**src/rtl/ext_arb_pkg.sv**
```systemverilog
// ext_arb_pkg: shared state encoding, channel indices and counter width for the external-memory arbiter
package ext_arb_pkg;
  typedef enum logic [1:0] {IDLE, WAIT, DONE} state_t;
  localparam int ROM_CH = 0;
  localparam int RAM_CH = 1;
  localparam int CNT_W = 4;
endpackage

```
**src/rtl/ext_arb_picker.sv**
```systemverilog
// ext_arb_picker: one-hot winner selection, fixed priority or round-robin when EXT_ARB_RR_EN is defined
module ext_arb_picker #(
  parameter int NUM_SRC = 2,
  parameter int PTR_W = $clog2(NUM_SRC)
) (
  input  logic [NUM_SRC-1:0] req,
`ifdef EXT_ARB_RR_EN
  input  logic [PTR_W-1:0]   ptr,
`endif
  output logic [NUM_SRC-1:0] winner
);
`ifdef EXT_ARB_RR_EN
  logic [NUM_SRC-1:0] hi;
  assign hi = req & ~((NUM_SRC'(1) << ptr) - NUM_SRC'(1));
  assign winner = |hi ? hi & (~hi + NUM_SRC'(1)) : req & (~req + NUM_SRC'(1));
`else
  assign winner = req & (~req + NUM_SRC'(1));
`endif
endmodule

```
**src/rtl/ext_mem_arbiter.sv**
```systemverilog
// ext_mem_arbiter: multi-source external-memory read arbiter with fixed read latency; EXT_ARB_RR_EN selects round-robin
module ext_mem_arbiter
  import ext_arb_pkg::*;
#(
  parameter int NUM_SRC = 2,
  parameter int SRC_W = 16,
  parameter int DATA_W = 17,
  parameter int READ_LAT = 2
) (
  input  logic                     clock,
  input  logic                     reset,
  input  logic [NUM_SRC-1:0]       req,
  input  logic [NUM_SRC*SRC_W-1:0] src_data,
  output logic [NUM_SRC-1:0]       grant,
  output logic                     busy,
  output logic [NUM_SRC-1:0]       ack,
  output logic                     out_valid,
  output logic [DATA_W-1:0]        out_data
);
  localparam int PTR_W = $clog2(NUM_SRC);
  state_t state, state_n;
  logic [CNT_W-1:0] cnt;
  logic [NUM_SRC-1:0] winner;
  logic [SRC_W-1:0] sel;
  logic take;
  assign take = (state == IDLE) && |req;
`ifdef EXT_ARB_RR_EN
  logic [PTR_W-1:0] ptr, ptr_n;
  ext_arb_picker #(.NUM_SRC(NUM_SRC), .PTR_W(PTR_W)) u_picker (.req(req), .ptr(ptr), .winner(winner));
  // next search start is one past the winner, wrapping to channel 0
  always_comb begin
    ptr_n = ptr;
    for (int i = 0; i < NUM_SRC; i++)
      if (winner[i]) ptr_n = (i == NUM_SRC - 1) ? '0 : PTR_W'(i + 1);
  end
  // advance the round-robin pointer on every grant
  always_ff @(posedge clock)
    if (reset) ptr <= '0;
    else if (take) ptr <= ptr_n;
`else
  ext_arb_picker #(.NUM_SRC(NUM_SRC), .PTR_W(PTR_W)) u_picker (.req(req), .winner(winner));
`endif
  // state register
  always_ff @(posedge clock)
    state <= reset ? IDLE : state_n;
  // next state: grant in IDLE, count down the latency, pulse once in DONE
  always_comb
    state_n = (state == IDLE) ? (|req ? WAIT : IDLE) :
              (state == WAIT) ? (cnt == '0 ? DONE : WAIT) : IDLE;
  // outputs decoded from state; ack mirrors the held grant in DONE
  always_comb begin
    busy = state != IDLE;
    out_valid = state == DONE;
    ack = (state == DONE) ? grant : '0;
  end
  // one-hot mux of the granted source's word
  always_comb begin
    sel = '0;
    for (int i = 0; i < NUM_SRC; i++)
      sel = sel | (grant[i] ? src_data[i*SRC_W +: SRC_W] : '0);
  end
  // grant, wait counter and zero-extended capture register
  always_ff @(posedge clock)
    if (reset) begin
      grant <= '0;
      cnt <= '0;
      out_data <= '0;
    end else if (take) begin
      grant <= winner;
      cnt <= CNT_W'(READ_LAT - 1);
    end else if (state == WAIT) begin
      if (cnt == '0) out_data <= DATA_W'(sel);
      else cnt <= cnt - 1'b1;
    end else if (state == DONE) begin
      grant <= '0;
    end
endmodule

```
**config.mk**
```make
export PLATFORM = asap7
export DESIGN_NAME = ext_mem_arbiter
export DESIGN_NICKNAME = d
export VERILOG_FILES = /design/src/rtl/ext_arb_pkg.sv /design/src/rtl/ext_arb_picker.sv /design/src/rtl/ext_mem_arbiter.sv
export SDC_FILE = /design/constraint.sdc
export NUM_CORES = 1
export LEC_CHECK = 0
export BUFFER_PORTS_ARGS = -buffer_cell BUFx4_ASAP7_75t_R
export CORE_AREA = 1.2 1.2 5.8 9.3
export CORNER = BC
export DETAILED_ROUTE_END_ITERATION = 8
export DIE_AREA = 0 0 7 10.5
export PLACE_DENSITY_LB_ADDON = 0.25
export REMOVE_ABC_BUFFERS = 1
export SYNTH_ARGS = -nofsm -noshare
export SYNTH_HDL_FRONTEND = slang
export SYNTH_SLANG_ARGS = --single-unit
export TNS_END_PERCENT = 20
```
**constraint.sdc**
```tcl
# times in ps, capacitances in fF
create_clock -name clock -period 500 [get_ports clock]
set_input_delay 150 -clock clock [delete_from_list [all_inputs] [get_ports clock]]
set_output_delay 150 -clock clock [all_outputs]
set_load 0.5 [all_outputs]
```
==> summary.txt, run 1 <==
Power
  – VDD IR max: 0.00257 V
  – Static Leak: 14.5 nW
  – Final Power: 0.000194 W
  – Cell area power density: 7870 nW/µm²

GRT
  – Global route hottest layer: M3
  – M2 layer usage reported by global route: 0.127
  – Congestion Overflow GR: 0
  – Total GRT Usage: 0.0657
  – Largest net degree at the start of global routing: 34
  – First-pass GRT wire length: 634 µm
  – M4 usage: 0.0225
  – GR Layer Usage M3: 0.133
  – Vias in the first global route: 1471

CTS
  – H-tree depth: 1
  – Clock tree root buffer cell: BUFx2
  – Clk buf depth: 2
  – Clock sinks: 24
  – Clock slew at reported path FFs: 29 ps
  – Worst-skew pair later-pin latency: 36 ps
  – CTS tree: built
  – Hold buffers post-CTS: 0
  – Post-CTS setup buffers: 0
  – CTS Buf Count: 3
  – # resized after CTS: 0

STA
  – RSZ-0062 raised after global routing: false
  – TNS Setup: 0 ps
  – Worst-Margin Slew: 104 ps
  – Final period util: 0.625
  – Max Transition Viols Final: 0
  – Min cycle time layout: 313 ps
  – # setup viols final: 0
  – Fmax: 3200 MHz
  – Max-slew headroom: 0.675
  – Final Hold Viols: 0
  – Clock Skews: 2.91 ps

Finish
  – Diode count: 0
  – P&R area growth vs syn: 37.9%
  – Layout fillers: 215
  – Share of layout cells above drive strength 1: 0.429
  – Layout Nets: 228

Worst setup path
  – Crit path depth: 3
  – Crit path kind: flop to output port
  – Worst Path Required: 350 ps
  – Crit path arrival time: 163 ps
  – CP max stage delay: 41 ps
  – Setup slack, reg-to-reg: 279 ps
  – CP max-delay cell: INVx1
  – Worst Setup EP: ack[1]
  – CP Cell Sequence: INVx1, AND3x1, BUFx4
  – RR Endpoint: out_data[5]
  – Worst-case reg-to-reg path depth: 4
  – Reg2reg start: state[1]
  – Crit Path Max Fanout: 19
  – Buf/Inv on CP: 2
  – Worst setup EP type: output port
  – Top delay family on crit path: buffers and inverters
  – Critical path startpoint: grant[1]
  – CP Launch Type: flop

Place
  – Placer Congestion: 0.474
  – DP Wirelength: 305 µm
  – IO Port Bufs: 57

Detailed routing
  – Drc violations: 0
  – Pre-antenna DRT Iters: 4
  – Drt wl/cell: 1.59 µm
  – ANT nets after route: 0
  – Vias per cell: 5.78
  – Final wirelength: 396 µm
  – Starting DRC count in detailed routing: 69
  – Vias: 1440

Floorplan
  – Die H: 10.5 µm
  – Row count: 29
  – Die X: 7 µm
  – Core Region: 35.5 µm²
  – Area of the die: 73.5 µm²
  – Io pins: 59
  – Initial Util: 0.503

Logic synthesis
  – Synth Instances: 140
  – Asr flop ratio synth: 0
  – Main synth FF type: DFFHQNx1
  – FF+latch count, synth: 24
  – Syn. warnings: 1
  – Count leader, synth: INVx1
  – Area leader, netlist: DFFHQNx1
  – Synthesized area: 17.9 µm²
  – Sequential area share after synthesis: 0.392
  – Most frequent cells after synthesis: INVx1, DFFHQNx1, NAND2x1, AO221x1, AND3x2
  – Avg Cell Area, Syn: 0.128 µm²
  – Unique masters post-synth: 26
  – Area contributors post-synth: DFFHQNx1, AO221x1, NAND2x1, AND3x2, INVx1
  – Top cell type's share of synthesized area: 0.392

Hold path
  – HP Class: flop to flop
  – Hold_sp: out_data[6]

Job
  – Max-cap viol count: 0

Outcome
  – Status: completed
-- flip-flops by register name, summed over array words and instances, names as in the netlist --
signal,flops
out_data,16
cnt,4
grant,2
state,2
-- metal layers --
metal | wire, µm | vias up | part of all wire
M1 | - | 579 | -
M2 | 133 | 716 | 0.34
M3 | 193 | 108 | 0.49
M4 | 35 | 37 | 0.088
M5 | 34 | 0 | 0.086
M6 | 0 | 0 | 0
M7 | 0 | - | 0
-- worst register-to-register path: cells and delay by family (launching register included) --
family / cells / stage delay (ps)
buffers and inverters: 1 / 14
DFF: 1 / 69
and+or+nand+nor: 3 / 130
-- cell families (layout without fill, tap and decap cells) --
kind of cell / after synthesis / in the layout / share of synthesized area
other: 1 / 1 / 0.00245
buffers and inverters: 37 / 88 / 0.141
AND/OR/NAND/NOR: 52 / 52 / 0.273
AO/OA/AOI/OAI: 26 / 26 / 0.192
flip-flops: 24 / 24 / 0.392
-- per-stage QoR --
| step | hold WS (ps) | util | instances | worst slack, ps | instance area, µm² |
|---|---|---|---|---|---|
| 2_1_floorplan | 43.0 | - | 130 | 260 | 16.8 |
| 3_3_place_gp | 44.6 | 0.685 | 245 | 232 | 24.3 |
| 3_5_place_dp | 45.1 | 0.685 | 245 | 231 | 24.3 |
| 4_1_cts | 46.3 | 0.694 | 249 | 187 | 24.7 |
| 5_1_grt | 47.9 | 0.694 | 249 | 181 | 24.7 |
| 6_report | 46.3 | 0.694 | 249 | 187 | 24.7 |
-- cell type report --
class,count,area [µm²],share of cell area
timing repair buffer,57,5.82,0.236
sequential,24,7.00,0.284
tap,58,1.69,0.0686
tie,1,0.0437,0.00177
multi-input combinational,78,8.31,0.337
inverter,27,1.46,0.0591
clock buffer,4,0.335,0.0136
-- cells in the final DEF (no fill, tap or decap) --
cell type | netlist | layout
BUFx4 | 0 | 57
INVx1 | 25 | 25
DFFHQNx1 | 24 | 24
NAND2x1 | 20 | 20
AO221x1 | 16 | 16
AND3x2 | 13 | 13
AND3x1 | 8 | 8
OAI21x1 | 3 | 3
BUFx2 | 5 | 3
NOR2x1 | 2 | 2
AOI21x1 | 2 | 2
OR4x1 | 2 | 2
AND2x2 | 2 | 2
AO21x1 | 2 | 2
INVx8 | 1 | 1
INVx13 | 1 | 1
OR5x2 | 1 | 1
OA211x2 | 1 | 1
AND4x1 | 1 | 1
OR3x1 | 1 | 1
AO32x1 | 1 | 1
OR4x2 | 1 | 1
AND5x1 | 1 | 1
OA21x2 | 1 | 1
TIELOx1 | 1 | 1
BUFx4f | 1 | 1
-- power by group --
group          switching, W  internal [W]  total (W)
combinational     0.0000255     0.0000406  0.0000661
sequential       0.00000839     0.0000848  0.0000932
clock             0.0000219     0.0000130  0.0000349
-- how the worst min path moves through the flow --
stage	end	cells after the start
6_report	out_data[6]	2
5_1_grt	out_data[8]	2
4_1_cts	cnt[3]	2
3_5_place_dp	out_data[15]	2
3_3_place_gp	out_data[13]	2
2_1_floorplan	cnt[3]	2
No activity file was read; power rests on OpenSTA's default activity.
==> run 2: changes to the inputs <==
--- a/config.mk
+++ b/config.mk
@@ -5,11 +5,12 @@
 export SDC_FILE = /design/constraint.sdc
 export NUM_CORES = 1
 export LEC_CHECK = 0
+export ABC_AREA = 1
 export BUFFER_PORTS_ARGS = -buffer_cell BUFx4_ASAP7_75t_R
-export CORE_AREA = 1.2 1.2 5.8 9.3
+export CORE_AREA = 1.2 1.2 6.4 10.3
 export CORNER = BC
 export DETAILED_ROUTE_END_ITERATION = 8
-export DIE_AREA = 0 0 7 10.5
+export DIE_AREA = 0 0 7.6 11.5
 export PLACE_DENSITY_LB_ADDON = 0.25
 export REMOVE_ABC_BUFFERS = 1
 export SYNTH_ARGS = -nofsm -noshare
==> constraint.sdc (replaced) <==
# times in ps, capacitances in fF
create_clock -name clock -period 316 [get_ports clock]
set_input_delay 94.8 -clock clock [delete_from_list [all_inputs] [get_ports clock]]
set_output_delay 94.8 -clock clock [all_outputs]
set_load 0.5 [all_outputs]
==> run 2 against run 1 <==
- clock power grew 58%
- global-route usage down 0.78 points
- combinational power increased by 110%
- utilization fell by 4.5 points
- critical path depth did not move
- flip-flop and latch count is the same
- critical endpoint unchanged
- largest cell class unchanged
- largest power group unchanged
- highest routed layer unchanged
- design area up 20%
- non-clock buffer count rose by 2
- total power rose by 74%
==> summary.txt, run 2 <==
Outcome
  – Status: completed (unchanged)

Finish
  – Most common cell after layout, fill and taps aside: BUFx4 (unchanged)
  – Top reg by flops: out_data (unchanged)
  – Max FFs per register: 16 (unchanged)
  – Diode count: 0 (unchanged)
  – Fin area: 29.7 µm² (was 24.7 µm²)
  – Final core utilization: 0.649 (was 0.694)
  – Layout Nets: 282 (was 228)
  – Commonest non-fill, non-tap cells in the layout: BUFx4, INVx1, DFFHQNx1 (unchanged)
  – P&R area growth vs syn: 32.4% (was 37.9%)
  – Finished Layout Cells: 311 (was 249)
  – Largest registers: out_data: 16 flops, cnt: 4 flops (unchanged)
  – Layout fillers: 269 (was 215)
  – Share of layout cells above drive strength 1: 0.420 (was 0.429)

Hold path
  – WHS Path Cells: 1 (was 2)
  – WHS Endpoint: cnt[3] (was out_data[6])
  – Hold_sp: cnt[3] (was out_data[6])
  – HP Class: flop to flop (unchanged)

Worst setup path
  – Buf/Inv on CP: 2 (unchanged)
  – Crit path arrival time: 149 ps (was 163 ps)
  – CP max-delay cell: DFFHQNx1 (was INVx1)
  – CP Cell Sequence: INVx1, AND3x1, BUFx4 (unchanged)
  – Worst-case reg-to-reg path depth: 6 (was 4)
  – Reg2reg start: state[0] (was state[1])
  – CP Launch Type: flop (unchanged)
  – Crit path kind: flop to output port (unchanged)
  – Top delay family on crit path: flip-flops (was buffers and inverters)
  – RR Endpoint: out_data[9] (was out_data[5])
  – Setup slack, reg-to-reg: 122 ps (was 279 ps)
  – CP max stage delay: 57 ps (was 41 ps)
  – Worst setup EP type: output port (unchanged)
  – Crit Path Max Fanout: 5 (was 19)
  – Worst Path Required: 221 ps (was 350 ps)

Logic synthesis
  – FF+latch count, synth: 24 (unchanged)
  – Compound-Gate Fraction of Synth Area: 0.249 (was 0.192)
  – Sequential area share after synthesis: 0.312 (was 0.392)
  – Main synth FF type: DFFHQNx1 (unchanged)
  – Count leader, synth: INVx1 (unchanged)
  – Syn. warnings: 1 (unchanged)
  – Most frequent cells after synthesis: INVx1, DFFHQNx1, OAI21x1, NOR2x2, OAI22x1 (was INVx1, DFFHQNx1, NAND2x1, AO221x1, AND3x2)
  – Synthesized area: 22.4 µm² (was 17.9 µm²)
  – Area leader, netlist: DFFHQNx1 (unchanged)
  – Asr flop ratio synth: 0 (unchanged)
  – Avg Cell Area, Syn: 0.117 µm² (was 0.128 µm²)
  – Area contributors post-synth: DFFHQNx1, INVx1, NOR2x2, OAI22x1, OAI21x1 (was DFFHQNx1, AO221x1, NAND2x1, AND3x2, INVx1)
  – Synth Instances: 192 (was 140)
  – Unique masters post-synth: 24 (was 26)
  – Adder-Cell Fraction of Synth Area: 0 (unchanged)
  – Simple-gate share of the synthesized area: 0.265 (was 0.273)
  – Top cell type's share of synthesized area: 0.312 (was 0.392)
  – Largest family of logic cells by synthesized area: simple AND/OR/NAND/NOR gates (unchanged)
  – XOR/XNOR Fraction of Synth Area: 0.00716 (was 0)

GRT
  – Vias in the first global route: 1671 (was 1471)
  – Congestion Overflow GR: 0 (unchanged)
  – First-pass GRT wire length: 665 µm (was 634 µm)
  – Total GRT Usage: 0.0579 (was 0.0657)
  – Largest net degree at the start of global routing: 34 (unchanged)

Detailed routing
  – Starting DRC count in detailed routing: 25 (was 69)
  – Drt wl/cell: 1.27 µm (was 1.59 µm)
  – Pre-antenna DRT Iters: 2 (was 4)
  – M2 WL: 130 µm (was 133 µm)
  – ANT nets after route: 0 (unchanged)
  – DR WL M3: 207 µm (was 193 µm)
  – Vias: 1571 (was 1440)
  – Drc violations: 0 (unchanged)
  – Vias per cell: 5.05 (was 5.78)
  – Final wirelength: 395 µm (was 396 µm)
  – M4 Wirelength: 23 µm (was 35 µm)

CTS
  – Clock slew at reported path FFs: 29 ps (about the same)
  – Post-CTS setup buffers: 0 (unchanged)
  – Worst-skew pair later-pin latency: 36 ps (about the same)
  – # resized after CTS: 0 (unchanged)
  – Hold buffers post-CTS: 0 (unchanged)
  – Clk buf depth: 2 (unchanged)
  – Clock tree root buffer cell: BUFx2 (unchanged)
  – CTS Buf Count: 3 (unchanged)
  – H-tree depth: 1 (unchanged)
  – CTS tree: built (unchanged)
  – Clock sinks: 24 (unchanged)

STA
  – Clock Skews: 2.77 ps (was 2.91 ps)
  – Max Transition Viols Final: 0 (unchanged)
  – # setup viols final: 0 (unchanged)
  – Final Hold Viols: 0 (unchanged)
  – Worst-Margin Slew: 120 ps (was 104 ps)
  – TNS Setup: 0 ps (unchanged)
  – RSZ-0062 raised after global routing: false (unchanged)
  – Max-slew headroom: 0.625 (was 0.675)
  – Min cycle time layout: 243 ps
  – Fmax: 4110 MHz
  – Final period util: 0.771
  – Setup slack after layout: 72.5 ps (was 187 ps)

Place
  – Cell count after placement: 307 (was 245)
  – Placer Congestion: 0.500 (was 0.474)
  – IO Port Bufs: 57 (unchanged)
  – Placed Area: 29.3 µm² (was 24.3 µm²)
  – Place WS: 116 ps (was 231 ps)
  – DP Wirelength: 334 µm (was 305 µm)

Floorplan
  – Area of the die: 87.4 µm² (was 73.5 µm²)
  – Initial Util: 0.490 (was 0.503)
  – Die H: 11.5 µm (was 10.5 µm)
  – Core Region: 45.7 µm² (was 35.5 µm²)
  – Die X: 7.60 µm (was 7 µm)
  – Io pins: 59 (unchanged)
  – Row count: 33 (was 29)

Power
  – Static Leak: 17.1 nW (was 14.5 nW)
  – VDD IR max: 0.00403 V (was 0.00257 V)
  – Cell area power density: 11400 nW/µm² (was 7870 nW/µm²)

Job
  – Max-cap viol count: 0 (unchanged)
run 2: cell types whose count changed in the layout (fill, tap and decap cells not counted), sizes merged, moves of 14 or more:
cell / previous run / this run
OAI21: 3 / 18
AND2: 2 / 16
NOR2: 2 / 23
AO221: 16 / 0
OAI22: 0 / 16
AND3: 21 / 2
INV: 27 / 59
run 2: final cells by class:
class / count / area (µm²) / area share
clock buffers: 4 / 0.335 / 0.0113
repair buffers: 59 / 5.99 / 0.202
inverters: 59 / 2.70 / 0.0909
well taps: 66 / 1.92 / 0.0649
multi-input cells: 98 / 11.7 / 0.394
flip-flops and latches: 24 / 7.00 / 0.236
tie cells: 1 / 0.0437 / 0.00147
run 2: worst reg2reg max path, stage by stage, from the launching register on:
cell	delay [ps]
DFFHQNx1	56
INVx4	12
NAND2x2	18
INVx4	10
NAND2x2	47
OAI21x1	34
NOR2x2	9
run 2: metrics by stage:
stage                     power (W)  hold slack (ps)
after floorplan            0.000244             34.9
after global placement     0.000287             35.8
after detailed placement   0.000288             38.7
after CTS                  0.000340             40.1
after global routing       0.000349             41.3
final                      0.000337             39.6
run 2: kinds of logic (layout without fill, tap and decap cells):
logic type             Yosys count  in the layout
buffers and inverters           69            122
AND/OR/NAND/NOR                 53             53
AO/OA/AOI/OAI                   44             44
flip-flops                      24             24
other                            1              1
XOR/XNOR                         1              1
run 2: routing by layer:
layer | up-vias | track usage | share of wire
M7 | - | 0 | 0
M6 | 0 | 0 | 0
M5 | 0 | 0.0338 | 0.084
M4 | 38 | 0.0188 | 0.058
M3 | 76 | 0.131 | 0.52
M2 | 781 | 0.0959 | 0.33
M1 | 676 | - | -
run 2: worst max path at each step:
stage | startpoint | endpoint | slack (ps) | cells after the start
after floorplan | grant[0] | ack[0] | 82 | 2
after global placement | state[1] | ack[1] | 117 | 3
after detailed placement | reset | cnt[3] | 116 | 4
after CTS | state[1] | ack[1] | 72 | 3
after global routing | state[1] | ack[0] | 65 | 3
final | state[1] | ack[1] | 73 | 3
run 2: power by group:
group | total [W] | internal (W) | switching (W)
registers | 0.000141 | 0.000132 | 0.00000862
logic | 0.000141 | 0.0000723 | 0.0000687
clock network | 0.0000553 | 0.0000206 | 0.0000347
total | 0.000337 | 0.000225 | 0.000112
